**src/rtl/microcode_sequencer.sv**
```systemverilog
// Microcode sequencer: fetches opcode bytes (0xCB prefix folded into addr[8]) and walks ROM steps via next/last.
// Latency: accepted byte -> live uop_addr one edge later; each unstalled step advances one per clock.
// Backpressure: fetch_req held until fetch_ready; stall freezes the current step. MICROSEQ_IRQ_EN adds irq entry.
module microcode_sequencer #(
    parameter int                ADDR_W    = 9,
    parameter logic [7:0]        CB_PREFIX = 8'hCB,
    parameter logic [7:0]        HALT_OP   = 8'h76,
    parameter logic [ADDR_W-1:0] IRQ_ENTRY = 9'h120
) (
    input  logic              clk,
    input  logic              reset_n,
    output logic              fetch_req,
    input  logic              fetch_ready,
    input  logic [7:0]        fetch_data,
    output logic [ADDR_W-1:0] uop_addr,
    output logic              uop_valid,
    input  logic [ADDR_W-1:0] uop_next,
    input  logic              uop_last,
    input  logic              stall,
    output logic              instr_start,
    output logic              halted
`ifdef MICROSEQ_IRQ_EN
    ,
    input  logic              irq_pending,
    output logic              irq_ack
`endif
);

    typedef enum logic [1:0] {
        S_FETCH = 2'd0,
        S_EXEC  = 2'd1,
        S_HALT  = 2'd2
    } state_t;

    state_t state;
    logic   cb;
    logic   is_halt;

    always_ff @(posedge clk or negedge reset_n) begin
        if (!reset_n) begin
            state       <= S_FETCH;
            cb          <= 1'b0;
            is_halt     <= 1'b0;
            uop_addr    <= '0;
            uop_valid   <= 1'b0;
            fetch_req   <= 1'b0;
            instr_start <= 1'b0;
            halted      <= 1'b0;
`ifdef MICROSEQ_IRQ_EN
            irq_ack     <= 1'b0;
`endif
        end else begin
            instr_start <= 1'b0;
`ifdef MICROSEQ_IRQ_EN
            irq_ack     <= 1'b0;
`endif
            case (state)
                S_FETCH: begin
                    uop_valid <= 1'b0;
                    // Only the cycle right after reset reaches FETCH with fetch_req low.
                    if (!fetch_req) begin
                        fetch_req <= 1'b1;
                    end else if (fetch_ready) begin
                        if (fetch_data == CB_PREFIX && !cb) begin
                            cb <= 1'b1;
                        end else begin
                            uop_addr    <= ADDR_W'({cb, fetch_data});
                            is_halt     <= !cb && (fetch_data == HALT_OP);
                            cb          <= 1'b0;
                            fetch_req   <= 1'b0;
                            uop_valid   <= 1'b1;
                            instr_start <= 1'b1;
                            state       <= S_EXEC;
                        end
                    end
                end
                S_EXEC: begin
                    if (!stall) begin
                        if (!uop_last) begin
                            uop_addr <= uop_next;
                        end else begin
`ifdef MICROSEQ_IRQ_EN
                            if (irq_pending) begin
                                uop_addr    <= IRQ_ENTRY;
                                irq_ack     <= 1'b1;
                                instr_start <= 1'b1;
                                is_halt     <= 1'b0;
                            end else
`endif
                            if (is_halt) begin
                                state     <= S_HALT;
                                halted    <= 1'b1;
                                uop_valid <= 1'b0;
                            end else begin
                                state     <= S_FETCH;
                                uop_valid <= 1'b0;
                                fetch_req <= 1'b1;
                            end
                        end
                    end
                end
                S_HALT: begin
                    uop_valid <= 1'b0;
                    fetch_req <= 1'b0;
`ifdef MICROSEQ_IRQ_EN
                    if (irq_pending) begin
                        uop_addr    <= IRQ_ENTRY;
                        irq_ack     <= 1'b1;
                        instr_start <= 1'b1;
                        is_halt     <= 1'b0;
                        halted      <= 1'b0;
                        uop_valid   <= 1'b1;
                        state       <= S_EXEC;
                    end
`endif
                end
                default: state <= S_FETCH;
            endcase
        end
    end

endmodule

```
**config.mk**
```make
export PLATFORM = ihp-sg13g2
export DESIGN_NAME = microcode_sequencer
export DESIGN_NICKNAME = d
export VERILOG_FILES = /design/src/rtl/microcode_sequencer.sv
export SDC_FILE = /design/constraint.sdc
export NUM_CORES = 1
export LEC_CHECK = 0
export BUFFER_PORTS_ARGS = -buffer_cell sg13g2_buf_2
export CELL_PAD_IN_SITES_DETAIL_PLACEMENT = 2
export CELL_PAD_IN_SITES_GLOBAL_PLACEMENT = 2
export CORE_UTILIZATION = 32
export DETAILED_ROUTE_END_ITERATION = 16
export GPL_ROUTABILITY_DRIVEN = 0
export HOLD_SLACK_MARGIN = 0.08
export PLACE_DENSITY = 0.89
export REMOVE_ABC_BUFFERS = 1
export SLEW_MARGIN = 5
export SYNTH_ARGS = -nofsm -noshare
export SYNTH_HDL_FRONTEND = slang
export SYNTH_SLANG_ARGS = --single-unit
```
**constraint.sdc**
```tcl
create_clock -name clk -period 1.3 [get_ports clk]
set_clock_uncertainty 0.1 [all_clocks]
set_input_delay 0 -clock clk [delete_from_list [all_inputs] [get_ports clk]]
set_output_delay 0 -clock clk [all_outputs]
set_load 0.02 [all_outputs]
```
# Word-level counts from Yosys, hierarchy flattened

Index checks and enable logic that the tools add are counted.
Widths: inputs -> output; s select.

Logic and storage cells: 62
Register bits: 17
Output and inout bits: 13
Bits of input ports: 22

Bitwise gates (word level): 3
Mux-type cells: 27
Equality and inequality tests: 11
Reduce and logical (&&, ||, !) cells: 13

Operator list:

| operator           | count |
|---|---|
| $mux 9             | 5 |
| $pmux 9 s2         | 1 |
| $ne 2x2->1 const B | 7 |
| $mux 1             | 12 |
| $mux 2             | 6 |
| $reduce_and 4->1   | 3 |
| $reduce_and 6->1   | 2 |
| $eq 8x7->1 const B | 1 |
| $eq 8x8->1 const B | 1 |
| $pmux 1 s3         | 2 |
| $pmux 2 s3         | 1 |
| $reduce_and 3->1   | 2 |
| $not 1->1          | 3 |
| $reduce_bool 3->1  | 1 |
| $eq 2x1->1 const B | 1 |
| $eq 2x2->1 const B | 1 |
| $logic_and 1x1->1  | 2 |
| $logic_not 2->1    | 1 |
| $reduce_bool 2->1  | 1 |
| $logic_not 1->1    | 1 |

# Depth between registers and ports, before layout

Gate-level depths: netlist (run 1).

Depth in word-level cells: 6
Mapped depth: 5

# Worst setup path after synthesis (run 1)

OpenSTA, ideal clock, no wires.

Path kind: flip-flop to flip-flop
From: register state[0]
To: register uop_addr[0]
Setup time: 0.122 ns
Clock period less this slack: 1.106 ns
Cell stages (with the launch flop): 6
Buffers on the path: 1
Arrival: 0.884 ns
Slack: 0.194 ns
Path through: dfrbpq_1 -> inv_2 -> or3_1 -> a221oi_1 -> buf_4 -> mux2_1

Cells in the longest elaborated chain, start to end: 3
Elaborated cells on any way between the ends: 10
Classes of those cells: eq/ne (6); mux (1); reduce/logical (3)

RTL lines:

| element                                                   | line | RTL |
|---|---|---|
| from (decl)                                               | 35   | `state_t state;` |
| from (signal assigned)                                    | 41   | `state <= S_FETCH;` |
| from (signal assigned)                                    | 73   | `state <= S_EXEC;` |
| from (signal assigned)                                    | 91   | `state <= S_HALT;` |
| $eq 2x1->1 or $logic_not 2->1 (tied branches)             | 57   | `case (state)` |
| $ne 2x2->1 (no line) or $reduce_bool 2->1 (tied branches) | --   |  |
| $reduce_and 6->1 (no line)                                | --   |  |
| to (signal assigned)                                      | 67   | `uop_addr <= ADDR_W'({cb, fetch_data});` |
| to (signal assigned)                                      | 80   | `uop_addr <= uop_next;` |
| to (decl)                                                 | 15   | `output logic [ADDR_W-1:0] uop_addr,` |

Parallel ways exist; a longest one is shown, timed or not.
A chain may end at the register's enable or synchronous reset.

# Worst setup path in the final report (run 1)

From: input fetch_data[1]
To: register uop_addr[3]

Cells in the longest elaborated chain, start to end: 4

RTL lines:

| element                    | line | RTL |
|---|---|---|
| from (decl)                | 14   | `input logic [7:0] fetch_data,` |
| $eq 8x8->1                 | 64   | `if (fetch_data == CB_PREFIX && !cb) begin` |
| $logic_and 1x1->1          | 64   |  |
| $ne 2x2->1 (no line)       | --   |  |
| $reduce_and 6->1 (no line) | --   |  |

Every way passes these cells.

==> impl_metrics.tcl, run 1 <==
set metrics [dict create \
    seq_area_frac_synth 0.542 \
    crit_required_ns 1.28 \
    yosys_warnings 1 \
    nFillCells 267 \
    grt_pass1_wl_um 6460 \
    p_per_area_nw_per_um2 450 \
    outcome "finished clean" \
    grt_pass1_vias 860 \
    nets 162 \
    synth_area_um2 1540 \
    ys_types 21 \
    clkTransAtPathRegs_ns 0.05 \
    firstDrtPassIters 4 \
    finalSetupViolations 0 \
    core_region_area_um2 4410 \
    first_iter_violations 50 \
    p_int_uw 858 \
    clkSinkCount 17 \
    design.die.area_um2 10900 \
    synth_seq_cells 17 \
    root_buffer "buf_2" \
    hold_path_class "in -> reg" \
    fp.dieW_um 104 \
    maxSlewViolCount 0 \
    seqPwrFrac 0.697 \
    metal4WireLength_um 17 \
    clk_path_buf_depth 2 \
    clkLatencyLatePin_ns 0.19 \
    path_class "in -> reg" \
    vias_per_cell 5.50 \
    diodes 0 \
    dpl.cell_count 113 \
    routed_wl_um 4170 \
    p_comb_frac 0.101 \
    ioPinCount 35 \
    peakVddDrop_v 0.00200 \
    tap_cells 0 \
    final_cell_mix "40 x buf_2, 20 x dlygate4sd3_1, 17 x mux2_1, 17 x dfrbpq_1, 8 x buf_1" \
    rsz0062_at_grt "no" \
    synth_cells 72 \
    metal3_length_um 1710 \
    worst_ep_arrival_time_ns 1.21 \
    area_growth_pct 47.8 \
    portBuffers 34 \
    cts_tree "built" \
    maxSlewHeadroom 0.908 \
    area.sequential_um2 833 \
    grtUsageTotal 0.0563 \
    whs_ns 0.131 \
    maxUsedRoutingLayer "Metal4" \
    grt_max_degree 9 \
    startpoint_type "input pin" \
    final-hold-violation-count 0 \
    switching_share 0.160 \
    initial_utilization 0.348 \
    cts_buffers 5 \
    finalCritPeriodShare 0.951 \
    grt-ovfl-total 0 \
    p_clk_frac 0.202 \
    critPathMaxFanout 6 \
    worstSetupEndpointType "flip-flop" \
    synth.avg_cell_area_um2 21.3 \
    fp.dieH_um 104 \
    cts.htree.levels 2 \
    num_rows 17 \
    vias 775 \
    drc 0 \
    fin_crit_ns 1.24 \
    post-dp-hpwl_um 3090 \
    drv_cap 0 \
    drive_above_1_share 0.326 \
    drv_fanout 0 \
    instances_no_fill 141 \
    power_switching_uw 164 \
    wl_per_cell_um 29.6 \
    antenna_found_initial 0 \
    postRouteAntennaNets 0 \
    max_freq_mhz 809 \
    multi_input_area_um2 651 \
    metal2_length_um 2450 \
    layout_commonest_cell "buf_2" \
    p_leak_nw 148 \
    tightestPinTransition_ns 0.230 \
]
[per-layer routing]
metal	up-vias	global-route usage
Metal1	402	-
Metal2	367	0.154
Metal3	6	0.0808
Metal4	0	0
Metal5	-	0
[kinds of logic after synthesis]
logic type | synth area share
AND/OR/NAND/NOR | 0.156
AO/OA/AOI/OAI | 0.0413
multiplexers | 0.227
buffers and inverters | 0.0342
flip-flops | 0.542
[worst max-delay path, cell delays in order]
cell	delay, ns
dlygate4sd3_1	0.35
buf_2	0.08
nand3b_1	0.14
nor4_2	0.20
a221oi_1	0.13
buf_2	0.15
mux2_1	0.15
[metrics by stage]
step,total power [mW],util,setup slack [ns],cell area (um2),setup TNS [ns]
after global routing,1.06,0.515,0.00367,2270,0
final,1.02,0.515,0.0641,2270,0
after CTS,1.03,0.515,0.0279,2270,0
after global placement,0.786,0.427,0.102,1880,0
after detailed placement,0.789,0.427,0.0571,1880,0
after floorplan,0.745,-,-0.130,1510,-1.17
[cell type report]
| class | instances | area share |
|---|---|---|
| Sequential cell | 17 | 0.367 |
| Inverter | 4 | 0.0104 |
| Clock buffer | 5 | 0.0200 |
| Multi-Input combinational cell | 49 | 0.287 |
| Timing Repair Buffer | 63 | 0.309 |
| Clock inverter | 3 | 0.00719 |
[repair_timing]
action	in CTS	in global routing
setup buffers	0	0
setup endpoints to repair	0	6
hold endpoints to repair	17	0
hold buffers	20	0
gates resized for setup	0	1
[registers in the layout (all words and copies together) (netlist names)]
signal / cells
is_halt: 1
fetch_req: 1
cb: 1
uop_addr: 9
uop_valid: 1
instr_start: 1
halted: 1
state: 2
[power groups by stage]
stage,Sequential (mW),Combinational [mW],Clock [mW]
final,0.712,0.103,0.207
after global routing,0.711,0.111,0.238
after CTS,0.711,0.103,0.211
after detailed placement,0.723,0.0656,0
after global placement,0.723,0.0634,0
after floorplan,0.728,0.0166,0
[final timing paths]
path,start,endpoint,slack (ns),depth (start not counted)
worst min-delay path,fetch_ready,fetch_req$_DFFE_PN0P_,0.13,5
worst max-delay path,fetch_data[1],uop_addr[3]$_DFFE_PN0P_,0.06,7
worst min register to register,halted$_DFFE_PN0P_,halted$_DFFE_PN0P_,0.19,1
max in group asynchronous,reset_n,halted$_DFFE_PN0P_,0.54,3
min in group asynchronous,reset_n,uop_addr[2]$_DFFE_PN0P_,0.27,2
worst max register to register,cb$_DFFE_PN0P_,uop_addr[3]$_DFFE_PN0P_,0.08,5
[synthesized netlist by cell type]
cell type,instances,share of area
nand3b_1,1,0.0083
inv_2,1,0.0047
or2_1,1,0.0059
nor4_2,1,0.014
a21o_1,1,0.0083
nor3_1,1,0.0059
nand2_1,7,0.033
o21ai_1,4,0.024
dfrbpq_1,17,0.54
buf_4,2,0.019
mux2_1,17,0.20
inv_1,3,0.011
nand2b_2,2,0.019
nand2b_1,3,0.018
or3_1,1,0.0083
nor2_1,3,0.014
and4_1,1,0.0094
mux2_2,2,0.026
a221oi_1,1,0.0094
nor4_1,2,0.014
nand3_1,1,0.0059
(Power assumes the default switching activity.)
==> run 2: changes to the inputs <==
--- a/config.mk
+++ b/config.mk
@@ -5,12 +5,11 @@
 export SDC_FILE = /design/constraint.sdc
 export NUM_CORES = 1
 export LEC_CHECK = 0
-export BUFFER_PORTS_ARGS = -buffer_cell sg13g2_buf_2
 export CELL_PAD_IN_SITES_DETAIL_PLACEMENT = 2
 export CELL_PAD_IN_SITES_GLOBAL_PLACEMENT = 2
-export CORE_UTILIZATION = 32
+export CORE_UTILIZATION = 39
 export DETAILED_ROUTE_END_ITERATION = 16
-export GPL_ROUTABILITY_DRIVEN = 0
+export DONT_BUFFER_PORTS = 1
 export HOLD_SLACK_MARGIN = 0.08
 export PLACE_DENSITY = 0.89
 export REMOVE_ABC_BUFFERS = 1
==> impl_metrics.tcl, run 2 (same netlist as run 1, synthesis figures left out) <==
set metrics [dict create \
    num_rows 16 \
    firstDrtPassIters 5 \
    cts_buffers 5 \
    hp-start "stall" \
    maxSlewViolCount 0 \
    post-dp-hpwl_um 2570 \
    hold_path_class "in -> reg" \
    p_total_uw 995 \
    drv_fanout 0 \
    tap_cells 0 \
    dpl-instance-area_um2 1560 \
    metal4WireLength_um 64 \
    cts_tree "built" \
    fin_crit_ns 1.21 \
    postLayoutSetupSlackWorst_ns 0.0852 \
    drc 0 \
    finalSetupViolations 0 \
    antenna_found_initial 0 \
    postRouteAntennaNets 0 \
    vias_per_cell 6.41 \
    crit_chain "nand2_1 -> nand2b_1 -> a221oi_1 -> buf_2 -> mux2_1" \
    fp.dieH_um 97.8 \
    path_class "reg -> reg" \
    r2r_slack_ns 0.09 \
    worst_ep_arrival_time_ns 1.19 \
    diodes 0 \
    p_comb_frac 0.073 \
    dpl.cell_count 77 \
    grt_pass1_wl_um 5760 \
    nFillCells 230 \
    largest_registers "uop_addr (9), state (2)" \
    seqPwrFrac 0.722 \
    regMostFlops "uop_addr" \
    drv_cap 0 \
    hold_end "uop_addr[4]$_DFFE_PN0P_" \
    drive_above_1_share 0.120 \
    switching_share 0.156 \
    portBuffers 0 \
    rsz0062_at_grt "no" \
    routed_wl_um 3910 \
    initial_utilization 0.407 \
    core_region_area_um2 3770 \
    gp_congestion 0.471 \
    cts.htree.levels 2 \
    peakVddDrop_v 0.00145 \
    p_leak_nw 123 \
    vias 692 \
    metal2_length_um 2260 \
    layout_commonest_cell "dlygate4sd3_1" \
    fp.dieW_um 97.8 \
    wl_per_cell_um 36.2 \
    design.die.area_um2 9560 \
    clk_path_buf_depth 2 \
    r2r-end "uop_addr[6]$_DFFE_PN0P_" \
    finalCritPeriodShare 0.934 \
    hold_depth 4 \
    grtUsageTotal 0.0593 \
    ioPinCount 35 \
    grt-ovfl-total 0 \
    clkSinkCount 17 \
    post-cts-setup-buffers 0 \
    max_stage_delay_ns 0.20 \
    nets 129 \
    area_growth_pct 28.9 \
    instances_no_fill 108 \
    worst_path_max_delay_cell "dfrbpq_1" \
    tightestPinTransition_ns 0.284 \
    p_clk_frac 0.205 \
    p_int_uw 839 \
    critPathMaxFanout 5 \
    power_switching_uw 155 \
    first_iter_violations 53 \
    pre_cts_slack_ns 0.0947 \
    rr_startpoint "fetch_req$_DFFE_PN0P_" \
    use_metal2 0.167 \
    outcome "finished clean" \
    design_area_um2 1980 \
    max_freq_mhz 823 \
    clkTransAtPathRegs_ns 0.06 \
    startpoint_type "flip-flop" \
    p_per_area_nw_per_um2 502 \
    worstSetupEndpointType "flip-flop" \
    top_usage_layer "Metal2" \
    r2r_cells 5 \
    final_cell_mix "21 x dlygate4sd3_1, 17 x mux2_1, 17 x dfrbpq_1" \
    maxSlewHeadroom 0.887 \
    grt_use_metal3 0.0816 \
    largest_reg_flops 9 \
    final-hold-violation-count 0 \
    crit_required_ns 1.28 \
    grt_max_degree 18 \
    path_delay_family "simple AND/OR/NAND/NOR gates" \
    root_buffer "buf_2" \
    grtUsagemetal4 0 \
    grt_pass1_vias 766 \
    metal3_length_um 1590 \
    crit_buf_inv 1 \
    clkLatencyLatePin_ns 0.20 \
]
==> run 2: worst min-delay path, stage by stage <==
cell	delay [ns]
or3_1	0.06
a221oi_1	0.09
buf_2	0.12
mux2_1	0.13
==> run 2: worst max path at each step <==
| stage | from | to | slack (ns) | cells after the start |
|---|---|---|---|---|
| floorplan | state[0]$_DFFE_PN0P_ | uop_addr[0]$_DFFE_PN0P_ | -0.13 | 4 |
| global placement | state[0]$_DFFE_PN0P_ | uop_addr[8]$_DFFE_PN0P_ | 0.18 | 5 |
| detailed placement | cb$_DFFE_PN0P_ | uop_addr[3]$_DFFE_PN0P_ | 0.09 | 5 |
| CTS | cb$_DFFE_PN0P_ | uop_addr[1]$_DFFE_PN0P_ | 0.07 | 5 |
| global route | fetch_req$_DFFE_PN0P_ | uop_addr[1]$_DFFE_PN0P_ | 0.02 | 5 |
| finish | fetch_req$_DFFE_PN0P_ | uop_addr[6]$_DFFE_PN0P_ | 0.09 | 5 |
==> run 2: cell type report <==
cell class / instances / area (um2) / area share
Multi-Input combinational cell: 49 / 651 / 0.329
Inverter: 4 / 23.6 / 0.0119
Clock buffer: 5 / 45.4 / 0.0229
Timing Repair Buffer: 30 / 412 / 0.208
Clock inverter: 3 / 16.3 / 0.00824
Sequential cell: 17 / 833 / 0.420
==> run 2: what timing repair did <==
item                                    4_1_cts  5_1_grt
resized for setup                             0        2
hold buffers                                 21        0
endpoints found under the setup margin        0        7
endpoints found under the hold margin        34        0
==> run 2: metal layers <==
layer	part of all wire	vias to the layer above
Metal5	0	-
Metal4	0.016	0
Metal3	0.41	10
Metal2	0.58	347
Metal1	-	335
==> run 2: per-stage QoR <==
step	setup TNS [ns]	hold slack (ns)	util
floorplan	-1.17	-0.00299	-
global placement	0	0.00631	0.413
detailed placement	0	0.00507	0.413
CTS	0	0.160	0.520
global route	0	0.143	0.525
finish	0	0.144	0.525
==> run 2: power by group through the flow <==
stage               clock [mW]  combinational, mW  sequential, mW
floorplan                    0             0.0166           0.728
global placement             0             0.0179           0.730
detailed placement           0             0.0190           0.730
CTS                      0.209             0.0684           0.718
global route             0.235             0.0770           0.717
finish                   0.204             0.0721           0.718
